## config.mk

```make
export PLATFORM = ihp-sg13g2
export DESIGN_NAME = logic_unit_arbiter_flat
export DESIGN_NICKNAME = d
export VERILOG_FILES = /design/src/rtl/logic_unit_pkg.sv /design/src/rtl/logic_unit_arbiter_if.sv /design/src/rtl/logic_unit_64.sv /design/src/rtl/logic_unit_arbiter.sv /design/src/flat_wrapper.sv
export SDC_FILE = /design/constraint.sdc
export NUM_CORES = 1
export LEC_CHECK = 0
export ABC_AREA = 1
export ABC_CLOCK_PERIOD_IN_PS = 1820
export BUFFER_PORTS_ARGS = -buffer_cell sg13g2_buf_4
export CAP_MARGIN = 10
export CORE_AREA = 20 20 223 226
export CTS_CLUSTER_DIAMETER = 150
export DETAILED_ROUTE_END_ITERATION = 7
export DIE_AREA = 0 0 243 246
export GPL_TIMING_DRIVEN = 1
export PLACE_DENSITY = 0.94
export SLEW_MARGIN = 20
export SYNTH_ARGS = -nofsm -noshare
export SYNTH_HDL_FRONTEND = slang
export SYNTH_SLANG_ARGS = --single-unit
export TNS_END_PERCENT = 20
```

## constraint.sdc

```tcl
create_clock -name clk -period 1.82 [get_ports clk]
set_input_delay 0.091 -clock clk [delete_from_list [all_inputs] [get_ports clk]]
set_output_delay 0.091 -clock clk [all_outputs]
set_load 0.05 [all_outputs]
```

## src/rtl/logic_unit_pkg.sv

```systemverilog
// logic_unit_pkg: shared op/state encodings and default width for the logic-op arbiter
package logic_unit_pkg;
  localparam int LU_WIDTH = 64;
  typedef enum logic [1:0] {OP_AND, OP_OR, OP_XOR, OP_XNOR} logic_op_e;
  typedef enum logic [1:0] {IDLE, EXEC, RESP} arb_state_e;
endpackage

```

## src/rtl/logic_unit_arbiter_if.sv

```systemverilog
// logic_unit_arbiter_if: two-requester request/response bundle for the logic-op arbiter
interface logic_unit_arbiter_if import logic_unit_pkg::*; #(parameter int WIDTH = LU_WIDTH);
  logic [1:0] req_valid;
  logic [1:0] req_ready;
  logic [WIDTH-1:0] req_a0;
  logic [WIDTH-1:0] req_b0;
  logic_op_e req_op0;
  logic [WIDTH-1:0] req_a1;
  logic [WIDTH-1:0] req_b1;
  logic_op_e req_op1;
  logic [1:0] rsp_valid;
  logic [1:0] rsp_ready;
  logic [WIDTH-1:0] rsp_result;
  logic rsp_zero;
  logic busy;
  modport master (
    output req_valid, req_a0, req_b0, req_op0, req_a1, req_b1, req_op1, rsp_ready,
    input req_ready, rsp_valid, rsp_result, rsp_zero, busy
  );
  modport slave (
    input req_valid, req_a0, req_b0, req_op0, req_a1, req_b1, req_op1, rsp_ready,
    output req_ready, rsp_valid, rsp_result, rsp_zero, busy
  );
endinterface

```

## src/rtl/logic_unit_64.sv

```systemverilog
// logic_unit_64: combinational AND/OR/XOR/XNOR gate arrays with a 4:1 result mux
module logic_unit_64 import logic_unit_pkg::*; #(
  parameter int WIDTH = LU_WIDTH
) (
  input  logic [WIDTH-1:0] a,
  input  logic [WIDTH-1:0] b,
  input  logic_op_e        op,
  output logic [WIDTH-1:0] y
);
  logic [WIDTH-1:0] y_and, y_or, y_xor, y_xnor;
  assign y_and  = a & b;
  assign y_or   = a | b;
  assign y_xor  = a ^ b;
  assign y_xnor = ~(a ^ b);
  always_comb y = op == OP_AND ? y_and : op == OP_OR ? y_or : op == OP_XOR ? y_xor : y_xnor;
endmodule

```

## src/rtl/logic_unit_arbiter.sv

```systemverilog
// logic_unit_arbiter: round-robin sequencer sharing one logic unit between two requesters
module logic_unit_arbiter import logic_unit_pkg::*; #(
  parameter int WIDTH = LU_WIDTH,
  parameter int SETTLE_CYCLES = 1
) (
  input logic clk,
  input logic reset_n,
  logic_unit_arbiter_if.slave bus
);
  arb_state_e state;
  logic last_grant, owner, gnt, rsp_zero_q, busy_q;
  logic [3:0] cnt;
  logic [WIDTH-1:0] a_q, b_q, y, res_q;
  logic_op_e op_q;
  logic [1:0] rsp_valid_q;
  always_comb gnt = &bus.req_valid ? ~last_grant : bus.req_valid[1];
  assign bus.req_ready  = (state == IDLE && reset_n && |bus.req_valid) ? (gnt ? 2'b10 : 2'b01) : 2'b00;
  assign bus.rsp_valid  = rsp_valid_q;
  assign bus.rsp_result = res_q;
  assign bus.rsp_zero   = rsp_zero_q;
  assign bus.busy       = busy_q;
  logic_unit_64 #(.WIDTH(WIDTH)) u_lu (.a(a_q), .b(b_q), .op(op_q), .y(y));
  always_ff @(posedge clk or negedge reset_n) begin
    if (!reset_n) begin
      state       <= IDLE;
      last_grant  <= 1'b1;
      owner       <= 1'b0;
      cnt         <= '0;
      a_q         <= '0;
      b_q         <= '0;
      op_q        <= OP_AND;
      res_q       <= '0;
      rsp_zero_q  <= 1'b0;
      rsp_valid_q <= 2'b00;
      busy_q      <= 1'b0;
    end else begin
      case (state)
        IDLE: if (|bus.req_valid) begin
          a_q        <= gnt ? bus.req_a1 : bus.req_a0;
          b_q        <= gnt ? bus.req_b1 : bus.req_b0;
          op_q       <= gnt ? bus.req_op1 : bus.req_op0;
          owner      <= gnt;
          last_grant <= gnt;
          cnt        <= 4'(SETTLE_CYCLES - 1);
          busy_q     <= 1'b1;
          state      <= EXEC;
        end
        EXEC: if (cnt != 4'd0) cnt <= cnt - 4'd1;
        else begin
          res_q       <= y;
          rsp_zero_q  <= ~|y;
          rsp_valid_q <= owner ? 2'b10 : 2'b01;
          state       <= RESP;
        end
        RESP: if (bus.rsp_ready[owner]) begin
          rsp_valid_q <= 2'b00;
          busy_q      <= 1'b0;
          state       <= IDLE;
        end
        default: state <= IDLE;
      endcase
    end
  end
endmodule

```

## src/flat_wrapper.sv

```systemverilog
// flat-port wrapper written by rule: the top's interface ports become plain ports
module logic_unit_arbiter_flat import logic_unit_pkg::*;
#(
  parameter int WIDTH = LU_WIDTH,
  parameter int SETTLE_CYCLES = 1
)
  (clk, reset_n, bus_req_valid, bus_req_a0, bus_req_b0, bus_req_op0, bus_req_a1, bus_req_b1, bus_req_op1, bus_rsp_ready, bus_req_ready, bus_rsp_valid, bus_rsp_result, bus_rsp_zero, bus_busy);
  logic_unit_arbiter_if #(.WIDTH(WIDTH)) bus_i ();
  input logic clk;
  input logic reset_n;
  input wire logic [$bits(bus_i.req_valid)-1:0] bus_req_valid;
  input wire logic [$bits(bus_i.req_a0)-1:0] bus_req_a0;
  input wire logic [$bits(bus_i.req_b0)-1:0] bus_req_b0;
  input wire logic [$bits(bus_i.req_op0)-1:0] bus_req_op0;
  input wire logic [$bits(bus_i.req_a1)-1:0] bus_req_a1;
  input wire logic [$bits(bus_i.req_b1)-1:0] bus_req_b1;
  input wire logic [$bits(bus_i.req_op1)-1:0] bus_req_op1;
  input wire logic [$bits(bus_i.rsp_ready)-1:0] bus_rsp_ready;
  output wire logic [$bits(bus_i.req_ready)-1:0] bus_req_ready;
  output wire logic [$bits(bus_i.rsp_valid)-1:0] bus_rsp_valid;
  output wire logic [$bits(bus_i.rsp_result)-1:0] bus_rsp_result;
  output wire logic [$bits(bus_i.rsp_zero)-1:0] bus_rsp_zero;
  output wire logic [$bits(bus_i.busy)-1:0] bus_busy;
  assign bus_i.req_valid = bus_req_valid;
  assign bus_i.req_a0 = bus_req_a0;
  assign bus_i.req_b0 = bus_req_b0;
  assign bus_i.req_op0 = bus_req_op0;
  assign bus_i.req_a1 = bus_req_a1;
  assign bus_i.req_b1 = bus_req_b1;
  assign bus_i.req_op1 = bus_req_op1;
  assign bus_i.rsp_ready = bus_rsp_ready;
  assign bus_req_ready = bus_i.req_ready;
  assign bus_rsp_valid = bus_i.rsp_valid;
  assign bus_rsp_result = bus_i.rsp_result;
  assign bus_rsp_zero = bus_i.rsp_zero;
  assign bus_busy = bus_i.busy;
  logic_unit_arbiter #(.WIDTH(WIDTH), .SETTLE_CYCLES(SETTLE_CYCLES)) u_core (.clk(clk), .reset_n(reset_n), .bus(bus_i));
endmodule
```

==> flow_summary_export.csv, run 1 <==
group,metric,value,unit
outcome,run_status,"finished clean",
sta,clock.fmax,577.2,MHz
cts,h-tree-depth,2,
synth,synth-warning-count,1,
global_routing,first_pass_grt_wire_length,109600,µm
floorplan,fp.dieArea,59780,µm²
place,dpl_worst_slack,0.1869,ns
sta,report.final.slew_viol_count,0,
routing,route.detailed.drc,0,
synth,post_syn_instances,1589,
synth,yosys-mux-area-fraction,5.145,%
global_routing,grt_start_max_net_pins,9,
place,detailedPlacementHpwl,50210,µm
place,gpl.final_weighted_congestion,0.6173,
sta,setup_violation_total_in_the_final_timing_report,0,
floorplan,chipWidth,243,µm
global_routing,global_route.usage.total,16.10,%
sta,least_margin_pin_slew,0.2758,ns
cts,cts_tree,"done",
synth,compound_cell_area_share_of_the_yosys_netlist,3.617,%
synth,synth_xor_xnor_area_share,1.498,%
routing,wl_per_cell,33.05,µm
synth,synthesized_area_fraction_occupied_by_and_or_nand_nor_cells,37.41,%
pwr,power.ir.vdd_worst,0.03014,V
layout,nNetsFinal,2546,
layout,final_common_cell,"sg13g2_nand2_1",
layout,drive_gt1_share,24.77,%
layout,layout.cells.most_common_list,"sg13g2_nand2_1, sg13g2_buf_4, sg13g2_dlygate4sd3_1",
pwr,share_clk_of_total_power,13.2,%
synth,syn-cell-area,22290,µm²
pwr,comb_power_share,50.4,%
worst_setup_path,capturing_point_of_the_worst_reg2reg_path,"u_core.b_q[57]",
worst_setup_path,crit_type,"flip-flop to flip-flop",
worst_setup_path,worstPathMaxFanout,8,
layout,flow.area_growth_from_synthesis,47.06,%
sta,fraction_of_the_cycle_the_final_worst_path_needs,95.19,%
sta,setup_tns,0,ns
pwr,power_switching_share,37.84,%
sta,relSlewSlack,89.00,%
worst_setup_path,ff2ff_setup_slack,0.09,ns
floorplan,design.portCount,336,
worst_setup_path,worst_path_most_repeated_cell,"sg13g2_buf_1",
worst_setup_path,critical_path_cell_count,11,
routing,route.antenna.remaining_nets,0,
floorplan,nWellTaps,0,
worst_setup_path,worstReg2RegStart,"u_core.state[1]",
worst_setup_path,slowest_stage,"sg13g2_dlygate4sd3_1",
routing,finalWirelength,75380,µm
synth,number_of_library_cell_types_mapped_by_synthesis,30,
sta,fanout_violations,0,
global_routing,grt_pass1_vias,13860,
global_routing,globalRoute.totalOverflow,0,
sta,tightest_hold_margin,0.007748,ns
sta,setup_ws,0.08755,ns
flow_run,maxCapViolations,0,
pwr,leakagePower,857.6,nW
pwr,seq_power_share,36.3,%
routing,drt-pass1-iter-count,5,
synth,mappedNetlistNets,1855,
worst_setup_path,critical_path_required,2.00,ns
layout,diodes,0,
sta,skew,0.01567,ns
worst_hold_path,min_to,"u_core.b_q[50]",
pwr,internal_power,17.92,mW
floorplan,std_cell_rows,53,
floorplan,design.core.area,40580,µm²
routing,first_iter_violations,1349,
sta,final_hold_viol_count,0,
cts,clkTransAtPathRegs,0.03,ns
pwr,cellPowerDensity,879.4,nW/µm²
synth,yosys_register_bits,206,
worst_setup_path,critPathLaunchType,"flip-flop",
floorplan,die_height,246,µm
routing,dr_total_vias,14550,
synth,synth_top_cell_area_share,45.28,%
worst_setup_path,cell_by_cell_listing_of_the_critical_path,"nor2_2, o21ai_1, buf_1, nor2_2, buf_1, buf_8, buf_2, buf_1, nand2_1, nand3_1, dlygate4sd3_1",
synth,synthTopCellsByArea,"sg13g2_dfrbpq_1, sg13g2_nand2_1, sg13g2_nand3_1",
cts,max-clock-path-buffers,3,
worst_setup_path,timing.reg2reg.worst_path_depth,11,
cts,cts_sinks,206,
worst_hold_path,hold_removal_path_class,"input pin to flip-flop",
cts,cts-buffers-inserted,31,
synth,synthDominantAreaCellType,"sg13g2_dfrbpq_1",
worst_setup_path,critPathMaxStageDelay,0.40,ns
worst_setup_path,cp_top_family,"buffers and inverters",
place,port_buffers,335,
place,placedCellCount,2025,
worst_setup_path,crit_buf_inv,6,
global_routing,grt_antenna_before_repair,0,
worst_hold_path,hold-path-cell-count,3,
worst_hold_path,min_from,"bus_req_b0[50]",
cts,ctsRootBufferMaster,"sg13g2_buf_8",
cts,clk_latency,0.31,ns
sta,grt_setup_unrepaired,"no",
synth,synth_comb_area_leader,"simple AND/OR/NAND/NOR gates",
worst_setup_path,setup.worst_path.end_class,"flip-flop",
layout,final-instance-count-excl-fill,2281,
sta,post-route-min-period,1.732,ns
synth,post_synthesis_average_cell_area,14.03,µm²
worst_setup_path,worst_ep_arrival_time,1.91,ns
floorplan,start_util,54.93,%
synth,synth_sequential_area_ratio,45.28,%
routing,drt-vias-per-instance,6.378,
pwr,switching_power,10.91,mW
-- worst max-delay path by stage --
stage                    start                  end  slack, ns
6_report       u_core.state[1]       u_core.b_q[57]       0.09
4_1_cts        u_core.state[1]       u_core.a_q[46]       0.02
3_3_place_gp    u_core.op_q[1]  u_core.bus.rsp_zero       0.29
2_1_floorplan   u_core.op_q[0]  u_core.bus.rsp_zero       0.47
3_5_place_dp    u_core.op_q[1]  u_core.bus.rsp_zero       0.19
5_1_grt        u_core.state[1]       u_core.b_q[57]      0.009
-- through the flow --
step / utilization [%] / power, mW / area (µm²)
3_3_place_gp: 68.39 / 22.08 / 27750
5_1_grt: 80.77 / 30.07 / 32780
2_1_floorplan: - / 18.89 / 22290
6_report: 80.77 / 28.83 / 32780
3_5_place_dp: 68.39 / 22.71 / 27750
4_1_cts: 80.52 / 27.81 / 32680
-- what timing repair did --
action | in CTS | in global routing
setup endpoints to repair | 0 | 69
setup buffers | 0 | 4
gates resized for setup | 0 | 14
hold buffers | 216 | 2
endpoints found under the hold margin | 120 | 2
-- kinds of logic after synthesis --
family,Yosys count
compound gates,82
simple gates,1017
flops,206
xor+xnor,23
buf+inv,198
mux,63
-- area by class of cell --
type / count / area [µm²]
clock buffer: 33 / 1388
clock inverter: 1 / 7.258
fill: 1388 / 7802
inverter: 115 / 640.5
multi-input combinational: 1185 / 10640
sequential: 206 / 10090
timing repair buffer: 741 / 10020
-- registers in the layout, summed over array words and instances (netlist names) --
| register | cells |
|---|---|
| u_core.a_q | 64 |
| u_core.b_q | 64 |
| u_core.bus.busy | 1 |
| u_core.bus.rsp_result | 64 |
| u_core.bus.rsp_valid | 2 |
| u_core.bus.rsp_zero | 1 |
| u_core.cnt | 4 |
| u_core.last_grant | 1 |
| u_core.op_q | 2 |
| u_core.owner | 1 |
| u_core.state | 2 |
-- synth_stat cells --
library cell and number:
sg13g2_dfrbpq_1 206, sg13g2_xnor2_1 21, sg13g2_or2_2 2, sg13g2_a22oi_1 31, sg13g2_nand2b_1 5, sg13g2_nand2_2 98
sg13g2_buf_2 14, sg13g2_o21ai_1 40, sg13g2_buf_16 2, sg13g2_buf_1 51, sg13g2_buf_8 13, sg13g2_inv_4 1
sg13g2_a21oi_1 9, sg13g2_nor2_1 20, sg13g2_nand3b_1 1, sg13g2_nor2b_1 1, sg13g2_nand3_1 181, sg13g2_and2_1 1
sg13g2_nor3_1 3, sg13g2_nor2_2 36, sg13g2_mux2_2 2, sg13g2_buf_4 3, sg13g2_a21o_1 2, sg13g2_inv_2 2
sg13g2_nand2_1 610, sg13g2_mux2_1 61, sg13g2_xor2_1 2, sg13g2_or2_1 58, sg13g2_nor2b_2 1, sg13g2_inv_1 112
-- power groups by stage --
| stage | sequential, mW | combinational (mW) | clock [mW] |
|---|---|---|---|
| after floorplan | 11.0 | 7.89 | 0 |
| after global placement | 10.3 | 11.8 | 0 |
| after detailed placement | 10.4 | 12.3 | 0 |
| after CTS | 10.4 | 13.7 | 3.73 |
| after global routing | 10.6 | 15.5 | 3.96 |
| final | 10.5 | 14.5 | 3.82 |
-- metal layers --
metal	vias up	part of all wire (%)	GRT usage, %	wire [µm]
Metal1	6568	-	-	-
Metal5	-	0.096	0	72
Metal2	6753	50	42.47	37440
Metal4	16	13	3.740	10080
Metal3	1211	37	20.73	27790
-- worst min-delay path: stages --
cell	delay [ns]
sg13g2_buf_4	0.06
sg13g2_inv_1	0.05
sg13g2_o21ai_1	0.07
Power figures use the tool's default switching activity.
==> run 2: changes to the inputs <==
--- a/config.mk
+++ b/config.mk
@@ -9,12 +9,12 @@
 export ABC_CLOCK_PERIOD_IN_PS = 1820
 export BUFFER_PORTS_ARGS = -buffer_cell sg13g2_buf_4
 export CAP_MARGIN = 10
-export CORE_AREA = 20 20 223 226
+export CORE_AREA = 20 20 320 323
 export CTS_CLUSTER_DIAMETER = 150
 export DETAILED_ROUTE_END_ITERATION = 7
-export DIE_AREA = 0 0 243 246
+export DIE_AREA = 0 0 340 343
 export GPL_TIMING_DRIVEN = 1
-export PLACE_DENSITY = 0.94
+export PLACE_DENSITY = 0.41
 export SLEW_MARGIN = 20
 export SYNTH_ARGS = -nofsm -noshare
 export SYNTH_HDL_FRONTEND = slang
==> flow_summary_export.csv, run 2 (synthesized netlist as in run 1, its figures left out) <==
group,metric,value,unit
worst_setup_path,cell_by_cell_listing_of_the_critical_path,"nor2_1, o21ai_1, buf_2, buf_1, buf_1, buf_1, a22oi_1, o21ai_1, dlygate4sd3_1",
cts,ctsRootBufferMaster,"sg13g2_buf_16",
sta,relSlewSlack,90.02,%
routing,route.antenna.remaining_nets,0,
sta,least_margin_pin_slew,0.2503,ns
routing,dr_total_vias,11880,
layout,diodes,0,
layout,drive_gt1_share,25.56,%
pwr,post-layout-total-power,27.94,mW
layout,flow.area_growth_from_synthesis,42.72,%
routing,drt-vias-per-instance,5.382,
layout,layout.area.seq,10090,µm²
sta,tightest_hold_margin,0.03285,ns
place,port_buffers,335,
pwr,power_switching_share,36.10,%
worst_setup_path,slowest_stage,"sg13g2_dlygate4sd3_1",
worst_setup_path,worst_ep_arrival_time,1.79,ns
worst_setup_path,crit_type,"flip-flop to flip-flop",
layout,multiInputGateArea,10630,µm²
pwr,share_clk_of_total_power,14.5,%
pwr,comb_power_share,48.2,%
cts,cts-buffers-inserted,31,
place,placed_inst_area,27790,µm²
worst_setup_path,critPathMaxStageDelay,0.38,ns
floorplan,nWellTaps,0,
routing,finalWirelength,68610,µm
floorplan,design.portCount,336,
worst_setup_path,crit_buf_inv,5,
pwr,switching_power,10.08,mW
routing,wl_per_cell,31.09,µm
outcome,run_status,"finished clean",
worst_setup_path,cp_top_family,"buffers and inverters",
floorplan,die_height,343,µm
worst_hold_path,hold-path-cell-count,3,
sta,setup_violation_total_in_the_final_timing_report,0,
cts,h-tree-depth,2,
worst_setup_path,worstPathMaxFanout,8,
sta,skew,0.007221,ns
pwr,cellPowerDensity,878.2,nW/µm²
pwr,power.ir.vdd_worst,0.02148,V
worst_setup_path,critical_path_required,1.96,ns
layout,final_common_cell,"sg13g2_nand2_1",
routing,drt-pass1-iter-count,4,
sta,report.final.slew_viol_count,0,
worst_setup_path,critPathLaunchType,"flip-flop",
layout,layout.cells.most_common_list,"sg13g2_nand2_1, sg13g2_buf_4, sg13g2_dfrbpq_1",
cts,clk_latency,0.26,ns
sta,fanout_violations,0,
cts,max-clock-path-buffers,3,
layout,final-instance-count-excl-fill,2207,
pwr,seq_power_share,37.3,%
global_routing,global_route.usage.total,7.577,%
routing,first_iter_violations,373,
sta,post-route-min-period,1.653,ns
cts,clkTransAtPathRegs,0.03,ns
cts,cts_tree,"done",
cts,cts_sinks,206,
routing,route.detailed.drc,0,
place,detailedPlacementHpwl,57630,µm
worst_setup_path,critical_path_cell_count,9,
sta,setup_tns,0,ns
worst_setup_path,timing.reg2reg.worst_path_depth,9,
floorplan,design.core.area,89440,µm²
flow_run,maxCapViolations,0,
worst_setup_path,worst_path_most_repeated_cell,"sg13g2_buf_1",
worst_hold_path,hold_removal_path_class,"input pin to flip-flop",
floorplan,start_util,24.92,%
place,gpl.final_weighted_congestion,0.5730,
floorplan,std_cell_rows,79,
global_routing,grt_antenna_before_repair,0,
worst_setup_path,setup.worst_path.end_class,"flip-flop",
place,placedCellCount,2020,
layout,post-route-cell-area,31810,µm²
global_routing,grt_pass1_vias,13110,
sta,grt_setup_unrepaired,"no",
global_routing,first_pass_grt_wire_length,100200,µm
sta,clock.fmax,604.8,MHz
layout,final.fill_count,5845,
floorplan,fp.dieArea,116600,µm²
global_routing,grt_start_max_net_pins,9,
layout,nNetsFinal,2472,
cts,cts_post_setup_buffers_inserted,0,
floorplan,chipWidth,340,µm
sta,final_hold_viol_count,0,
global_routing,globalRoute.totalOverflow,0,
sta,fraction_of_the_cycle_the_final_worst_path_needs,90.84,%
pwr,internal_power,17.85,mW
pwr,leakagePower,3835,nW
-- run 2: cell types whose count changed in the layout (fill, tap and decap cells not counted), sizes merged --
cell	before	now
dlygate4sd3	218	153
buf	556	547
-- run 2: area by class of cell --
class | instances | area share (%)
multi-input cells | 1185 | 33.41
clock buffers | 33 | 4.705
repair buffers | 667 | 28.13
flip-flops and latches | 206 | 31.72
inverters | 115 | 2.008
clock inverters | 1 | 0.02281
-- run 2: worst paths after layout --
check                                 from  slack, ns             end
min                         bus_req_b0[54]       0.03  u_core.b_q[54]
max                        u_core.state[1]       0.17   u_core.b_q[7]
max in group asynchronous          reset_n       1.07  u_core.a_q[54]
min reg2reg                  u_core.cnt[3]       0.27   u_core.cnt[3]
min in group asynchronous          reset_n       0.22   u_core.b_q[3]
max reg2reg                u_core.state[1]       0.17   u_core.b_q[7]
-- run 2: stage by stage --
step | setup slack [ns] | utilization (%)
after floorplan | 0.4669 | -
after global placement | 0.2218 | 31.06
final | 0.1667 | 35.57
after detailed placement | 0.1791 | 31.07
after global routing | 0.01312 | 35.57
after CTS | 0.04023 | 35.49
-- run 2: power by group through the flow --
stage               registers, mW  clock network [mW]  logic [mW]
detailed placement           10.5                   0        12.7
floorplan                    11.0                   0        7.89
global route                 10.7                4.28        14.9
finish                       10.4                4.06        13.5
global placement             10.5                   0        12.6
CTS                          10.5                4.11        13.7
-- run 2: repair_timing --
action / in CTS / in global routing
gates resized for setup: 0 / 6
endpoints found under the setup margin: 0 / 33
hold endpoints to repair: 96 / 3
hold buffers: 150 / 3
-- run 2: worst register-to-register path, stage delays in order (launching register included) --
cell and delay [ns]:
sg13g2_dfrbpq_1 0.19, sg13g2_nor2_1 0.05, sg13g2_o21ai_1 0.07, sg13g2_buf_2 0.15, sg13g2_buf_1 0.13, sg13g2_buf_1 0.19
sg13g2_buf_1 0.21, sg13g2_a22oi_1 0.11, sg13g2_o21ai_1 0.05, sg13g2_dlygate4sd3_1 0.38
-- run 2: routing by layer --
metal	vias to the layer above	track usage [%]	routed length (µm)
Metal5	-	0	0
Metal1	6422	-	-
Metal4	0	0	710
Metal3	94	12.81	31860
Metal2	5362	18.02	36050
